File: config.mk
export PLATFORM = asap7
export DESIGN_NAME = lbist_tpg
export DESIGN_NICKNAME = d
export VERILOG_FILES = /design/src/rtl/lbist_tpg.sv
export SDC_FILE = /design/constraint.sdc
export NUM_CORES = 1
export LEC_CHECK = 0
export ABC_AREA = 1
export ABC_CLOCK_PERIOD_IN_PS = 390
export BUFFER_PORTS_ARGS = -buffer_cell BUFx2_ASAP7_75t_R
export CORE_UTILIZATION = 57
export CORNER = WC
export DETAILED_ROUTE_END_ITERATION = 16
export GPL_TIMING_DRIVEN = 0
export MAX_ROUTING_LAYER = M5
export PLACE_DENSITY = 0.77
export SETUP_SLACK_MARGIN = 10.0
export SLEW_MARGIN = 20
export SYNTH_ARGS = -nofsm -noshare
export SYNTH_HDL_FRONTEND = slang
export SYNTH_SLANG_ARGS = --single-unit
File: constraint.sdc
# times in ps, capacitances in fF
create_clock -name clk -period 390 [get_ports clk]
set_clock_uncertainty 10 [all_clocks]
set_input_delay 78 -clock clk [delete_from_list [all_inputs] [get_ports clk]]
set_output_delay 78 -clock clk [all_outputs]
set_load 3 [all_outputs]
File: src/rtl/lbist_tpg.sv
// lbist_tpg: LBIST test pattern generator and run sequencer.
// A Fibonacci LFSR drives CUT_IP. Patterns are grouped into signature windows of
// PAT_PER_SIG patterns, and NUM_SIGS windows make up one run. SIG_STROBE marks the
// last pattern of each window, while SIG_ADD carries that window's index to the ORA.
// Optional build macro LBIST_TPG_LOCKUP_GUARD_EN: when defined, an all-zero SEED
// is loaded as all-ones so that the LFSR cannot lock up.
module lbist_tpg #(
  parameter int unsigned         IP_WIDTH        = 4,
  parameter int unsigned         IP_SIG_ADD_BITS = 4,
  parameter logic [0:IP_WIDTH-1] TAPS            = 4'b1100,
  parameter int unsigned         PAT_PER_SIG     = 4,
  parameter int unsigned         NUM_SIGS        = 16
) (
  input  logic                       clk,
  input  logic                       rst,
  input  logic                       start,
  input  logic                       abort,
  input  logic                       hold,
  input  logic [0:IP_WIDTH-1]        SEED,
  output logic [0:IP_WIDTH-1]        CUT_IP,
  output logic                       TP_VALID,
  output logic [0:IP_SIG_ADD_BITS-1] SIG_ADD,
  output logic                       SIG_STROBE,
  output logic                       BUSY,
  output logic                       DONE
);

  localparam int unsigned PCW = (PAT_PER_SIG > 1) ? $clog2(PAT_PER_SIG) : 1;
  localparam logic [PCW-1:0] PCNT_LAST = PCW'(PAT_PER_SIG - 1);
  localparam logic [0:IP_SIG_ADD_BITS-1] WIN_LAST = IP_SIG_ADD_BITS'(NUM_SIGS - 1);

  typedef enum logic [1:0] {StIdle, StRun, StDone} state_e;

  state_e                     state_q;
  logic [0:IP_WIDTH-1]        lfsr_q;
  logic [PCW-1:0]             pcnt_q;

  logic [0:IP_WIDTH-1]        lfsr_next;
  logic [0:IP_WIDTH-1]        lfsr_adv;
  logic [0:IP_WIDTH-1]        seed_load;
  logic [PCW-1:0]             pcnt_adv;
  logic [0:IP_SIG_ADD_BITS-1] widx_adv;
  logic                       last_pat;
  logic                       run_end;

  // LFSR step (index 0 is the MSB, shift towards it) and the seed actually loaded
  always_comb begin
    lfsr_next = {lfsr_q[1:IP_WIDTH-1], ^(lfsr_q & TAPS)};
    seed_load = SEED;
`ifdef LBIST_TPG_LOCKUP_GUARD_EN
    if (SEED == '0) begin
      seed_load = '1;
    end
`endif
  end

  // Advance only when the pattern on CUT_IP was actually presented (TP_VALID high);
  // a held cycle leaves the pending pattern in place.
  always_comb begin
    last_pat = (pcnt_q == PCNT_LAST);
    run_end  = TP_VALID && last_pat && (SIG_ADD == WIN_LAST);
    lfsr_adv = lfsr_q;
    pcnt_adv = pcnt_q;
    widx_adv = SIG_ADD;
    if (TP_VALID) begin
      lfsr_adv = lfsr_next;
      if (last_pat) begin
        pcnt_adv = '0;
        widx_adv = SIG_ADD + 1'b1;
      end else begin
        pcnt_adv = pcnt_q + 1'b1;
      end
    end
  end

  // Run sequencer with registered outputs
  always_ff @(posedge clk or posedge rst) begin
    if (rst) begin
      state_q    <= StIdle;
      lfsr_q     <= '0;
      pcnt_q     <= '0;
      CUT_IP     <= '0;
      TP_VALID   <= 1'b0;
      SIG_ADD    <= '0;
      SIG_STROBE <= 1'b0;
      BUSY       <= 1'b0;
      DONE       <= 1'b0;
    end else if (abort) begin
      // The LFSR keeps its value; only the visible outputs and the counters are cleared.
      state_q    <= StIdle;
      pcnt_q     <= '0;
      CUT_IP     <= '0;
      TP_VALID   <= 1'b0;
      SIG_ADD    <= '0;
      SIG_STROBE <= 1'b0;
      BUSY       <= 1'b0;
      DONE       <= 1'b0;
    end else begin
      case (state_q)
        StIdle, StDone: begin
          if (start) begin
            state_q    <= StRun;
            lfsr_q     <= seed_load;
            CUT_IP     <= seed_load;
            pcnt_q     <= '0;
            SIG_ADD    <= '0;
            TP_VALID   <= 1'b1;
            SIG_STROBE <= (PAT_PER_SIG == 1);
            BUSY       <= 1'b1;
            DONE       <= 1'b0;
          end
        end
        StRun: begin
          if (run_end) begin
            // The final increment is suppressed, so SIG_ADD and CUT_IP hold their last values.
            state_q    <= StDone;
            TP_VALID   <= 1'b0;
            SIG_STROBE <= 1'b0;
            BUSY       <= 1'b0;
            DONE       <= 1'b1;
          end else begin
            lfsr_q     <= lfsr_adv;
            CUT_IP     <= lfsr_adv;
            pcnt_q     <= pcnt_adv;
            SIG_ADD    <= widx_adv;
            TP_VALID   <= !hold;
            SIG_STROBE <= !hold && (pcnt_adv == PCNT_LAST);
          end
        end
        default: state_q <= StIdle;
      endcase
    end
  end

endmodule

==> flow_summary.ini, run 1 <==
[global_routing]
busiest_layer = M2
grtUsagem3_pct = 13.79
first_global_vias = 1198
grt_max_degree = 11
m4_usage_pct = 1.611
grt_use_m2_pct = 15.94
grt_pass1_wl_microns = 525
grt-ovfl-total = 0
grtUsageTotal_pct = 9.041

[route]
ant_nets = 0
viasPerCell = 5.610
vias = 1279
post_drt_wl_per_cell_microns = 1.417
drt_iter0_markers = 20
wl_microns = 323
drc_errors = 0
firstDrtPassIters = 2

[cts]
clock_latency_ps = 69
h-tree-depth = 1
cts.path.max_buffers = 2
path_clk_slew_ps = 53
ctsResizeCount = 0
postCtsHoldBufs = 0
cts_tree = done
cts.sinks = 20
cts_buffers = 3
root_buffer = BUFx2

[final_layout]
area_delta_synth_final_pct = 25.59
final_net_count = 197
drive_gt1_share_pct = 37.10
fillerInstances = 188
fin_util_pct = 73.63
multi_input_area_sq_um = 10.03
most-common-layout-cells = 29 x BUFx2, 24 x OAI21x1, 20 x DFFASRHQNx1, 20 x TIEHIx1, 17 x NAND2x1
num_antenna_cells = 0
seq_area_sq_um = 7.582
mostFrequentLayoutCell = BUFx2

[worst_setup_path]
path_buf_inv = 2
slowest_delay_ps = 123
ff2ff_path_depth = 7
timing.rr.end = SIG_ADD[1]
crit_required_ps = 302
cp_slowest_cell = DFFASRHQNx1
crit_arrival_ps = 284
cp-end-kind = primary output
path_delay_family = flip-flops
r2r_slack_ps = 20
start_kind = register
worstPathCellList = INVx1 -> BUFx2
r2r_start = state_q[0]
crit_type = reg -> out
crit_fanout = 3

[timing]
max_slew_margin_pct = 66.28
setup_viol = 0
drv_slew = 0
hold_viol = 0
setup_tns_ps = 0
min_period_over_period_pct = 95.31
worst_slew_pin_slew_ps = 107.9
rsz0062_at_grt = yes
max_clock_freq_ghz = 2.690
fin_crit_ps = 371.7

[die]
io_pins = 21
die_x_microns = 7.777
die_h_microns = 7.777
dieArea_sq_um = 60.48
start_util_pct = 58.63
coreArea_sq_um = 32.46
rows = 21

[pwr]
power.leakage_nw = 245.0
max-vdd-ir-drop_mv = 4.490
combPwrFrac_pct = 40.6
total_power_mw = 0.1106
clkPwrFrac_pct = 18.4
powerDensity_nw_per_um2 = 4630
switching_share_pct = 40.84
power_switching_mw = 0.04518
seqPwrFrac_pct = 41.0
internal_power_mw = 0.06521

[synth]
ys_ff_latch = 20
synthFlopType = DFFASRHQNx1
synth_area_sq_um = 19.03
syn_area_per_cell_sq_um = 0.1441
ys_types = 22
netlist_instances = 132
yosys_warnings = 1
async_reset_ff_share_pct = 100.0
yosysSeqAreaShare_pct = 39.85

[outcome]
status = complete, no violations

[flow_run]
maxCapViolCount = 0

[place]
gp_congestion = 0.5702
portBuffers = 20
dpl.hpwl_microns = 250

[hold_path]
min_path_type = in -> async
## worst max-delay path by stage
stage	to	startpoint	cells past startpoint
3_5_place_dp	SIG_ADD[2]	state_q[1]	7
4_1_cts	SIG_ADD[3]	state_q[0]	7
6_report	SIG_ADD[3]	SIG_ADD[3]	2
3_3_place_gp	SIG_ADD[1]	state_q[1]	7
2_1_floorplan	SIG_ADD[1]	state_q[1]	7
5_1_grt	SIG_ADD[1]	SIG_ADD[1]	2
## timing repair
item / 4_1_cts / 5_1_grt
setup buffers: 2 / 8
gates cloned: 0 / 0
pin swaps: 3 / 1
endpoints found under the setup margin: 4 / 13
## cell type report
cell class	instances	area share (%)
tie cells	20	3.661
plain buffers	3	1.830
inverters	19	3.905
well taps	42	5.125
repair buffers	32	10.86
multi-input cells	89	41.98
flip-flops and latches	20	31.73
clock buffers	3	0.9152
## Yosys cell counts, types with 2 or more instances
| library cell | count | area, sq um |
|---|---|---|
| AND2x2 | 8 | 0.6998 |
| AO21x1 | 5 | 0.4374 |
| AOI21x1 | 2 | 0.2333 |
| BUFx6f | 3 | 0.4374 |
| DFFASRHQNx1 | 20 | 7.582 |
| INVx1 | 14 | 0.6124 |
| INVx2 | 3 | 0.1750 |
| INVx3 | 2 | 0.1458 |
| NAND2x1 | 17 | 1.487 |
| NAND2x2 | 6 | 0.8748 |
| NAND3x1 | 4 | 0.6415 |
| NOR2x1 | 6 | 0.5249 |
| NOR2x2 | 6 | 0.8748 |
| NOR3x1 | 3 | 0.4811 |
| OA21x2 | 2 | 0.2041 |
| OAI21x1 | 24 | 2.799 |
| XOR2x2 | 2 | 0.3208 |
## cells by family (layout without fill, tap and decap cells)
family / count (synthesis) / after routing / share of synthesized area, %
and+or+nand+nor: 52 / 52 / 30.34
xor gates and xnor gates: 3 / 3 / 2.529
DFF: 20 / 20 / 39.85
other: 1 / 20 / 0.2299
AOI/OAI and AO/OA: 34 / 34 / 19.85
buffers and inverters: 22 / 57 / 7.203
## layer usage
layer	up-vias	part of all wire, %	wire, microns
M1	505	-	-
M2	698	40	128
M3	61	50	163
M4	15	5.9	19
M5	0	3.7	12
M6	0	0	0
M7	-	0	0
## power groups by stage
stage	Clock [mW]	Sequential (mW)	Combinational, mW
2_1_floorplan	0	0.0461	0.0349
3_3_place_gp	0	0.0466	0.0409
3_5_place_dp	0	0.0470	0.0424
4_1_cts	0.0203	0.0459	0.0428
5_1_grt	0.0220	0.0458	0.0471
6_report	0.0203	0.0454	0.0449
## through the flow
step / std cells / cell area [sq um] / hold WS, ps / setup slack [ps]
6_report: 228 / 23.90 / 13.25 / 18.28
5_1_grt: 228 / 23.90 / 8.522 / 7.576
2_1_floorplan: 151 / 19.86 / 69.19 / 23.40
4_1_cts: 220 / 23.21 / 12.07 / 10.03
3_5_place_dp: 215 / 22.83 / 73.29 / -4.229
3_3_place_gp: 213 / 22.54 / 71.60 / 1.074
## flip-flops by register name, indices dropped and copies added (netlist names)
signal and cells:
pcnt_q 2, SIG_STROBE 1, lfsr_q 4, state_q 2, DONE 1, BUSY 1
SIG_ADD 4, CUT_IP 4, TP_VALID 1
No activity file was read; power rests on OpenSTA's default activity.
==> run 2: changes to the inputs <==
--- a/config.mk
+++ b/config.mk
@@ -5,15 +5,14 @@
 export SDC_FILE = /design/constraint.sdc
 export NUM_CORES = 1
 export LEC_CHECK = 0
-export ABC_AREA = 1
 export ABC_CLOCK_PERIOD_IN_PS = 390
 export BUFFER_PORTS_ARGS = -buffer_cell BUFx2_ASAP7_75t_R
-export CORE_UTILIZATION = 57
+export CORE_UTILIZATION = 56
 export CORNER = WC
 export DETAILED_ROUTE_END_ITERATION = 16
 export GPL_TIMING_DRIVEN = 0
 export MAX_ROUTING_LAYER = M5
-export PLACE_DENSITY = 0.77
+export PLACE_DENSITY = 0.76
 export SETUP_SLACK_MARGIN = 10.0
 export SLEW_MARGIN = 20
 export SYNTH_ARGS = -nofsm -noshare
==> run 2 against run 1 <==
  * The flow now finishes with violations (setup timing)
  * Clock power grew 34%
  * First-iteration DRC count is 55% lower
  * Sequential power up 4%
  * Sequential share of layout area up 1.5 points
  * Synthesized cell count shrank 8.3%
  * Maximum frequency down 7.4%
  * Global-route usage is 0.35 points higher
  * Critical path depth increased by 4
  * Power rose by 19%
  * Combinational power up 29%
  * Final cell count down 2.2%
  * Highest routed layer unchanged
==> flow_summary.ini, run 2 <==
[worst_setup_path]
crit_required_ps = 424
start_kind = register
crit_type = reg -> reg
crit_fanout = 4
cp-end-kind = register
crit_arrival_ps = 436

[global_routing]
grtUsageTotal_pct = 9.390
first_global_vias = 1190
grt-ovfl-total = 0
grt_pass1_wl_microns = 533
grt_max_degree = 12

[timing]
timing.hold.ws_ps = 3.132
max_slew_margin_pct = 69.26
max_clock_freq_ghz = 2.490
setup_tns_ps = -15.25
setup_viol = 2
worst_slew_pin_slew_ps = 98.38
drv_slew = 0
setup_ws_ps = -11.53
rsz0062_at_grt = yes
hold_viol = 0
min_period_over_period_pct = 103.0
fin_crit_ps = 401.5

[cts]
path_clk_slew_ps = 53
postCtsHoldBufs = 0
root_buffer = BUFx2
cts.sinks = 20
cts.path.max_buffers = 2
h-tree-depth = 1
cts_buffers = 3
cts_tree = done
clock_latency_ps = 69

[die]
dieArea_sq_um = 56.72
coreArea_sq_um = 29.45
die_h_microns = 7.531
io_pins = 21
die_x_microns = 7.531
start_util_pct = 58.17
rows = 20

[final_layout]
mostFrequentLayoutCell = BUFx2
final_cells = 223
fillerInstances = 145
reg_top3 = CUT_IP x4, SIG_ADD x4, lfsr_q x4
drive_gt1_share_pct = 41.53
final_net_count = 193
num_antenna_cells = 0
most-common-layout-cells = 38 x BUFx2, 20 x DFFASRHQNx1, 20 x TIEHIx1
area_delta_synth_final_pct = 33.02

[synth]
yosys-top-cells-count = 20 x DFFASRHQNx1, 18 x INVx1, 14 x AOI21x1
synth_top_area_share_pct = 44.26
ys_ff_latch = 20
yosysMostFrequentCell = DFFASRHQNx1
yosys_warnings = 1
async_reset_ff_share_pct = 100.0
yosys.area.top_type = DFFASRHQNx1
synth_area_leaders = DFFASRHQNx1 44%, AOI21x1 9.5%, OA21x2 6.0%
synth_area_sq_um = 17.13
syn_area_per_cell_sq_um = 0.1416
synthFlopType = DFFASRHQNx1
yosysSeqAreaShare_pct = 44.26
netlist_instances = 121
ys_types = 27

[route]
drt_iter0_markers = 9
ant_nets = 0
firstDrtPassIters = 2
viasPerCell = 5.951
drc_errors = 0
vias = 1327
wl_microns = 331
post_drt_wl_per_cell_microns = 1.484

[place]
place_ws_ps = -58.37
dpl.hpwl_microns = 242.1
gp_congestion = 0.4989
portBuffers = 20
placed_cells = 202

[pwr]
power.leakage_nw = 232.2
total_power_mw = 0.1322
powerDensity_nw_per_um2 = 5801
max-vdd-ir-drop_mv = 3.156

[outcome]
status = finished, violations left
violations = setup timing

[hold_path]
min_path_type = in -> async

[flow_run]
maxCapViolCount = 0
-- run 2: metal layers --
metal / part of all wire (%) / routed length (microns) / vias up / global-route usage, %
M7: 0 / 0 / - / -
M6: 0 / 0 / 0 / -
M5: 3.6 / 12 / 0 / 2.790
M4: 9.4 / 31 / 15 / 1.653
M3: 48 / 158 / 79 / 13.88
M2: 39 / 129 / 714 / 17.09
M1: - / - / 519 / -
-- run 2: cells by family after synthesis --
logic type	after synthesis	synth area share (%)
AO/OA/AOI/OAI	45	30.04
AND/OR/NAND/NOR	28	15.91
buffers and inverters	25	7.660
flip-flops	20	44.26
XOR/XNOR	2	1.872
other	1	0.2553
-- run 2: layout make-up --
type                    instances  area, sq um  share of cell area [%]
well taps                      40        1.166                   5.118
inverters                      19       0.9185                   4.031
clock buffers                   4       0.3937                   1.727
multi-input cells              75        8.194                   35.96
repair buffers                 40        3.178                   13.95
tie cells                      20       0.8748                   3.839
plain buffers                   5       0.4811                   2.111
flip-flops and latches         20        7.582                   33.27
-- run 2: path summary, 6_finish.rpt --
check | startpoint | slack (ps) | end | cells after the start
max reg2reg | TP_VALID | -12 | CUT_IP[2] | 6
max | TP_VALID | -12 | CUT_IP[2] | 6
min | rst | 3 | lfsr_q[2] | 2
min in group clk | start | 27 | state_q[1] | 3
min reg2reg | CUT_IP[0] | 71 | CUT_IP[0] | 1
max in group asynchronous | rst | 280 | TP_VALID | 3
-- run 2: stage by stage --
step	cell area (sq um)	utilization (%)
after CTS	22.53	76.49
after global routing	22.79	77.38
after detailed placement	20.82	70.69
after floorplan	17.96	-
final	22.79	77.38
after global placement	20.59	69.90
-- run 2: worst max-delay path: stages, from the launching register on --
cell and delay, ps:
DFFASRHQNx1 99, BUFx3 39, OR3x1 48, OR5x1 86, BUFx3 38, AOI21x1 18
AO31x2 39
-- run 2: timing repair --
item,in CTS,in global routing
resized for setup,8,6
pin swaps,2,4
setup buffers,15,3
endpoints found under the setup margin,17,12
-- run 2: power by group --
part | internal, mW | switching [mW]
clock | 0.0129 | 0.0143
sequential | 0.0425 | 0.00467
combinational | 0.0291 | 0.0285
total | 0.0845 | 0.0475
